[src/rtl/axi_typedef_pkg.sv]
// Shared AXI field types and response codes, plus the FSM state encodings
// used by the default-slave responder.
package axi_typedef_pkg;

   typedef logic [7:0] len_t;   // AxLEN: burst length minus one
   typedef logic [1:0] resp_t;  // xRESP

   localparam resp_t RESP_OKAY   = 2'b00;
   localparam resp_t RESP_EXOKAY = 2'b01;
   localparam resp_t RESP_SLVERR = 2'b10;
   localparam resp_t RESP_DECERR = 2'b11;

   typedef enum logic [1:0] {
      W_IDLE,
      W_DRAIN,
      W_RESP
   } w_state_e;

   typedef enum logic {
      R_IDLE,
      R_BURST
   } r_state_e;

endpackage

[src/rtl/axi_sync_fifo.sv]
// Small synchronous FIFO for queued request descriptors.
// Ports:
//   clk_i, rst_i    clock, synchronous active-high reset (empties the FIFO)
//   push_i, data_i  enqueue (ignored while full)
//   pop_i, data_o   dequeue; data_o shows the head entry whenever !empty_o
//   full_o, empty_o occupancy flags
module axi_sync_fifo #(
   parameter int  Depth  = 4,
   parameter type data_t = logic
) (
   input  logic  clk_i,
   input  logic  rst_i,
   input  logic  push_i,
   input  data_t data_i,
   input  logic  pop_i,
   output data_t data_o,
   output logic  full_o,
   output logic  empty_o
);

   localparam int PtrW = (Depth > 1) ? $clog2(Depth) : 1;
   typedef logic [PtrW-1:0] ptr_t;

   data_t mem [Depth];
   ptr_t  wr_ptr_q, rd_ptr_q;
   // Wrap bits flip each time a pointer passes the end; equal pointers with
   // differing wrap bits means full, matching wrap bits means empty.
   logic  wr_wrap_q, rd_wrap_q;
   logic  do_push, do_pop;

   function automatic ptr_t ptr_inc(input ptr_t p);
      return (p == ptr_t'(Depth - 1)) ? '0 : p + ptr_t'(1);
   endfunction

   assign empty_o = (wr_ptr_q == rd_ptr_q) && (wr_wrap_q == rd_wrap_q);
   assign full_o  = (wr_ptr_q == rd_ptr_q) && (wr_wrap_q != rd_wrap_q);
   assign do_push = push_i && !full_o;
   assign do_pop  = pop_i && !empty_o;
   assign data_o  = mem[rd_ptr_q];

   always_ff @(posedge clk_i) begin
      if (rst_i) begin
         wr_ptr_q  <= '0;
         rd_ptr_q  <= '0;
         wr_wrap_q <= 1'b0;
         rd_wrap_q <= 1'b0;
      end else begin
         if (do_push) begin
            wr_ptr_q <= ptr_inc(wr_ptr_q);
            if (wr_ptr_q == ptr_t'(Depth - 1)) wr_wrap_q <= ~wr_wrap_q;
         end
         if (do_pop) begin
            rd_ptr_q <= ptr_inc(rd_ptr_q);
            if (rd_ptr_q == ptr_t'(Depth - 1)) rd_wrap_q <= ~rd_wrap_q;
         end
      end
   end

   // Storage carries no reset; only the pointers define what is valid.
   always_ff @(posedge clk_i) begin
      if (do_push) mem[wr_ptr_q] <= data_i;
   end

endmodule

[src/rtl/axi_err_slv.sv]
// Default AXI slave: terminates every request that decoded to no real target.
// All AW/AR requests are accepted into small FIFOs, write data is drained
// until w_last, and every transaction is answered with a fixed error response
// (one B beat per write, len+1 R beats per read) in request order.
// Ports:
//   clk_i, rst_i                  clock, synchronous active-high reset
//   aw_* / w_* / b_*              write address, data, response channels
//   ar_* / r_*                    read address and data channels
module axi_err_slv
   import axi_typedef_pkg::*;
#(
   parameter int unsigned AxiIdWidth   = 4,
   parameter int unsigned AxiDataWidth = 64,
   parameter int unsigned MaxTrans     = 4,
   parameter resp_t       Resp         = RESP_DECERR,
   parameter logic [63:0] RespData     = 64'hCA11_AB1E_BADC_AB1E
) (
   input  logic                    clk_i,
   input  logic                    rst_i,
   input  logic                    aw_valid_i,
   output logic                    aw_ready_o,
   input  logic [AxiIdWidth-1:0]   aw_id_i,
   input  logic                    w_valid_i,
   output logic                    w_ready_o,
   input  logic                    w_last_i,
   output logic                    b_valid_o,
   input  logic                    b_ready_i,
   output logic [AxiIdWidth-1:0]   b_id_o,
   output resp_t                   b_resp_o,
   input  logic                    ar_valid_i,
   output logic                    ar_ready_o,
   input  logic [AxiIdWidth-1:0]   ar_id_i,
   input  len_t                    ar_len_i,
   output logic                    r_valid_o,
   input  logic                    r_ready_i,
   output logic [AxiIdWidth-1:0]   r_id_o,
   output logic [AxiDataWidth-1:0] r_data_o,
   output resp_t                   r_resp_o,
   output logic                    r_last_o
);

   typedef logic [AxiIdWidth-1:0] id_t;
   typedef struct packed {
      id_t  id;
      len_t len;
   } ar_entry_t;

   localparam logic [AxiDataWidth-1:0] RData = AxiDataWidth'(RespData);

   // ---------------- write path ----------------
   id_t      aw_head_id, b_id_q;
   logic     aw_full, aw_empty, aw_push, aw_pop;
   w_state_e w_state_q, w_state_d;

   assign aw_ready_o = !aw_full && !rst_i;
   assign aw_push    = aw_valid_i && aw_ready_o;
   assign b_resp_o   = Resp;

   axi_sync_fifo #(.Depth(MaxTrans), .data_t(id_t)) i_aw_fifo (
      .clk_i   (clk_i),
      .rst_i   (rst_i),
      .push_i  (aw_push),
      .data_i  (aw_id_i),
      .pop_i   (aw_pop),
      .data_o  (aw_head_id),
      .full_o  (aw_full),
      .empty_o (aw_empty)
   );

   always_ff @(posedge clk_i) begin
      if (rst_i) begin
         w_state_q <= W_IDLE;
         b_id_q    <= '0;
      end else begin
         w_state_q <= w_state_d;
         if (w_state_q == W_DRAIN && w_valid_i && w_last_i) b_id_q <= aw_head_id;
      end
   end

   // A same-cycle AW push counts as non-empty so the drain can start the
   // very next cycle instead of one later.
   always_comb begin
      w_state_d = w_state_q;
      case (w_state_q)
         W_IDLE:  if (!aw_empty || aw_push) w_state_d = W_DRAIN;
         W_DRAIN: if (w_valid_i && w_last_i) w_state_d = W_RESP;
         W_RESP:  if (b_ready_i) w_state_d = W_IDLE;
         default: w_state_d = W_IDLE;
      endcase
   end

   always_comb begin
      w_ready_o = 1'b0;
      b_valid_o = 1'b0;
      b_id_o    = '0;
      aw_pop    = 1'b0;
      case (w_state_q)
         W_DRAIN: w_ready_o = !rst_i;
         W_RESP: begin
            b_valid_o = !rst_i;
            b_id_o    = b_id_q;
            aw_pop    = b_ready_i && !rst_i;
         end
         default: ;
      endcase
   end

   // ---------------- read path ----------------
   ar_entry_t ar_in, ar_head;
   logic      ar_full, ar_empty, ar_push, ar_pop;
   r_state_e  r_state_q, r_state_d;
   len_t      beat_cnt_q;

   assign ar_ready_o = !ar_full && !rst_i;
   assign ar_push    = ar_valid_i && ar_ready_o;
   assign ar_in      = {ar_id_i, ar_len_i};
   assign r_resp_o   = Resp;

   axi_sync_fifo #(.Depth(MaxTrans), .data_t(ar_entry_t)) i_ar_fifo (
      .clk_i   (clk_i),
      .rst_i   (rst_i),
      .push_i  (ar_push),
      .data_i  (ar_in),
      .pop_i   (ar_pop),
      .data_o  (ar_head),
      .full_o  (ar_full),
      .empty_o (ar_empty)
   );

   // beat_cnt counts remaining beats after the current one; it is reloaded
   // every idle cycle, from the bypassed request when the FIFO is empty.
   always_ff @(posedge clk_i) begin
      if (rst_i) begin
         r_state_q  <= R_IDLE;
         beat_cnt_q <= '0;
      end else begin
         r_state_q <= r_state_d;
         if (r_state_q == R_IDLE)
            beat_cnt_q <= ar_empty ? ar_len_i : ar_head.len;
         else if (r_ready_i && beat_cnt_q != '0)
            beat_cnt_q <= beat_cnt_q - len_t'(1);
      end
   end

   always_comb begin
      r_state_d = r_state_q;
      case (r_state_q)
         R_IDLE:  if (!ar_empty || ar_push) r_state_d = R_BURST;
         R_BURST: if (r_ready_i && beat_cnt_q == '0) r_state_d = R_IDLE;
         default: r_state_d = R_IDLE;
      endcase
   end

   always_comb begin
      r_valid_o = 1'b0;
      r_id_o    = '0;
      r_data_o  = '0;
      r_last_o  = 1'b0;
      ar_pop    = 1'b0;
      if (r_state_q == R_BURST) begin
         r_valid_o = !rst_i;
         r_id_o    = ar_head.id;
         r_data_o  = RData;
         r_last_o  = (beat_cnt_q == '0);
         ar_pop    = r_ready_i && r_last_o && !rst_i;
      end
   end

endmodule

[config.mk]
export PLATFORM = asap7
export DESIGN_NAME = axi_err_slv
export DESIGN_NICKNAME = d
export VERILOG_FILES = /design/src/rtl/axi_typedef_pkg.sv /design/src/rtl/axi_sync_fifo.sv /design/src/rtl/axi_err_slv.sv
export SDC_FILE = /design/constraint.sdc
export NUM_CORES = 1
export LEC_CHECK = 0
export BUFFER_PORTS_ARGS = -buffer_cell BUFx3_ASAP7_75t_R
export CORE_MARGIN = 1
export CORE_UTILIZATION = 40
export CORNER = TC
export DETAILED_ROUTE_END_ITERATION = 6
export HOLD_SLACK_MARGIN = 3.0
export SLEW_MARGIN = 20
export SYNTH_ARGS = -nofsm -noshare
export SYNTH_HDL_FRONTEND = slang
export SYNTH_SLANG_ARGS = --single-unit
export TNS_END_PERCENT = 10
[constraint.sdc]
# times in ps, capacitances in fF
create_clock -name clk_i -period 552 [get_ports clk_i]
set_input_delay 110.4 -clock clk_i [delete_from_list [all_inputs] [get_ports clk_i]]
set_output_delay 110.4 -clock clk_i [all_outputs]
set_load 3 [all_outputs]
==> impl_metrics.ini <==
[setup_path]
rrSetupSlack_ps = 196
worst_path_largest_cell_delay_ps = 96
critPathCaptureType = primary output
cp_slowest_cell = DFFHQNx1
arrival_ps = 337
crit_chain = INVx1, BUFx3, BUFx3
r2r-start = i_ar_fifo.wr_ptr_q[0]$_SDFFE_PP0P_
crit_path_max_fanout = 35
cp-startpoint = r_state_q$_SDFF_PP0_
cpMostUsedCell = BUFx3
crit_required_ps = 442
rr_worst_depth = 5
critPathKind = flip-flop to primary output
r2r-end = i_ar_fifo.mem[1][4]$_DFFE_PP_
cp-endpoint = r_data_o[20]
worstSetupStartpointType = flip-flop

[routing]
drtIter0Drc = 100
dr.pass1.iters = 3
drc = 0
wl_m4_um = 122
ant_nets = 0
wl_per_cell_um = 1.80
route.vias.total = 4663
wl_m3_um = 585
wl_m2_um = 530
routed_wirelength_um = 1280
viasPerCell = 6.54

[yosys]
ys_ff_latch = 93
seq_area_frac_synth = 0.370
synth.avg_cell_area_um2 = 0.123
syn_area_um2 = 73.3
synth.distinct_cells = 34
synth-main-ff-cell = DFFHQNx1
async_flop_share = 0
synthesis.instances = 595
yosys_warnings = 1

[grt]
grt_pass1_vias = 4376
overflow = 0
grt_pass1_wl_um = 2080
grt_usage = 0.0653
grt_start_max_net_pins = 36

[sta]
slew_viol_final = 0
tightest_slew_ps = 227
setup-tns-final_ps = 0
skew_ps = 5.17
fin_crit_sh = 0.811
slew_headroom = 0.290
fmax_mhz = 2230
fin_crit_ps = 448
hold_viol_final = 0
hold_slack_ps = 64.2
rsz0062_at_grt = no
setup_viol = 0

[power_and_ir_drop]
seq_power_share = 0.507
power_mw = 0.588
p_leak_nw = 65.9
vdd_drop_max_mv = 1.69
comb_power_share = 0.301
p_int_mw = 0.410
netSwitchingFraction = 0.302
powerDensity_nw_per_um2 = 7640
clock_power_share = 0.192
p_switching_mw = 0.178

[clock_network]
cts_made_buffers = 9
postCtsHoldBufs = 0
htree_num_levels = 3
cts_setup_buffers = 0
cts_tree = built
path_clk_slew_ps = 30
clock_path_buffers = 2
cts_num_sinks = 93
clk_latency_ps = 67
cts_resized = 0
root_buffer = BUFx4

[placed_design]
gp_congestion = 0.556
place.port_buffers = 71
dpl.hpwl_um = 928

[floorplan]
pin_count = 106
dieArea_um2 = 241
row_count = 49
initial_core_util = 0.411
die_height_um = 15.5
die_w_um = 15.5
coreArea_um2 = 179

[cells_and_area]
nets = 634
diodes = 0
synthToLayoutAreaGrowth_pct = 4.89
final_core_util = 0.431
drive_gt1_frac = 0.397

[run]
maxCapViolCount = 0

[worst_hold_path]
hold_class = input pin to flip-flop

[run_status]
status = completed
synth_stat cells (2+ instances only):
master,instances,share of area
NAND2x1,107,0.13
DFFHQNx1,93,0.37
BUFx2,83,0.083
OA21x2,78,0.11
INVx1,54,0.032
OA211x2,41,0.065
OR3x1,20,0.024
AND3x1,14,0.017
AND2x2,11,0.013
XNOR2x2,11,0.024
NOR2x1,10,0.012
BUFx3,9,0.011
OR4x1,9,0.013
AND4x1,7,0.0097
AO21x1,7,0.0084
BUFx6f,6,0.012
XOR2x2,6,0.013
BUFx12f,4,0.014
NAND3x1,4,0.0087
OAI21x1,3,0.0048
OR2x2,3,0.0036
AO221x1,2,0.0040
AO32x1,2,0.0032
layout by cell type (no fill, tap or decap), drive strengths merged:
master,netlist,layout
AND2,11,11
AND3,14,14
AND4,7,7
AND5,1,1
AO21,7,7
AO221,2,2
AO32,2,2
AOI21,1,1
BUF,103,87
DFFHQN,93,93
INV,55,59
NAND2,107,107
NAND3,4,4
NOR2,10,10
NOR3,2,2
OA21,78,78
OA211,41,41
OAI21,3,3
OR2,3,3
OR3,20,20
OR4,9,9
OR5,1,1
TIEHI,1,4
TIELO,1,30
XNOR2,12,12
XOR2,7,7
final cells by class:
| class | count | area, um^2 |
|---|---|---|
| Tap cell | 98 | 2.86 |
| Multi-Input combinational cell | 342 | 34.8 |
| Sequential cell | 93 | 27.1 |
| Clock buffer | 12 | 1.27 |
| Timing Repair Buffer | 75 | 6.56 |
| Inverter | 55 | 2.42 |
| Fill cell | 893 | 102 |
| Clock inverter | 4 | 0.365 |
| Tie cell | 34 | 1.49 |
worst max-delay path, delay by kind of cell, from the launching register on:
kind / cells / cell delay (ps)
buffers and inverters: 3 / 170
DFF: 1 / 96
how the worst min path moves through the flow:
stage / depth (start not counted) / slack, ps / start / endpoint
after detailed placement: 2 / 65 / i_aw_fifo.mem[3][3]$_DFFE_PP_ / i_aw_fifo.mem[3][3]$_DFFE_PP_
after global placement: 2 / 65 / i_ar_fifo.mem[2][5]$_DFFE_PP_ / i_ar_fifo.mem[2][5]$_DFFE_PP_
after floorplan: 2 / 64 / i_ar_fifo.mem[3][10]$_DFFE_PP_ / i_ar_fifo.mem[3][10]$_DFFE_PP_
after CTS: 2 / 63 / aw_id_i[1] / i_aw_fifo.mem[2][1]$_DFFE_PP_
after global routing: 2 / 59 / aw_id_i[2] / i_aw_fifo.mem[2][2]$_DFFE_PP_
final: 2 / 64 / aw_id_i[1] / i_aw_fifo.mem[3][1]$_DFFE_PP_
flip-flops by register name, summed over array words and instances (netlist names), named ones only:
register             count
b_id_q                   4
beat_cnt_q               8
i_ar_fifo.mem           48
i_ar_fifo.rd_ptr_q       2
i_ar_fifo.rd_wrap_q      1
i_ar_fifo.wr_ptr_q       2
i_ar_fifo.wr_wrap_q      1
i_aw_fifo.mem           16
i_aw_fifo.rd_ptr_q       2
i_aw_fifo.rd_wrap_q      1
i_aw_fifo.wr_ptr_q       2
i_aw_fifo.wr_wrap_q      1
r_state_q                1
w_state_q                2
stage by stage:
stage,cells,setup slack [ps],instance area (um^2)
finish,713,104,76.9
global route,713,85.0,76.9
CTS,713,101,76.9
detailed placement,697,172,75.3
global placement,697,176,75.3
floorplan,627,196,74.7
layer usage:
layer / track usage / share of wire
M4: 0.0265 / 0.095
M6: 0 / 0
M2: 0.145 / 0.41
M5: 0.0233 / 0.036
M3: 0.125 / 0.46
M7: 0 / 0
power groups by stage:
stage | logic, mW | registers [mW] | clock network, mW
floorplan | 0.164 | 0.303 | 0
global placement | 0.175 | 0.306 | 0
detailed placement | 0.176 | 0.307 | 0
CTS | 0.177 | 0.298 | 0.115
global route | 0.186 | 0.301 | 0.121
finish | 0.177 | 0.298 | 0.113
logic make-up after synthesis:
family	Yosys count	synth area share
DFF	93	0.370
xor gates and xnor gates	19	0.0420
AOI/OAI and AO/OA	134	0.196
other	2	0.00119
and+or+nand+nor	189	0.237
buffers and inverters	158	0.154
Power figures use the tool's default switching activity.
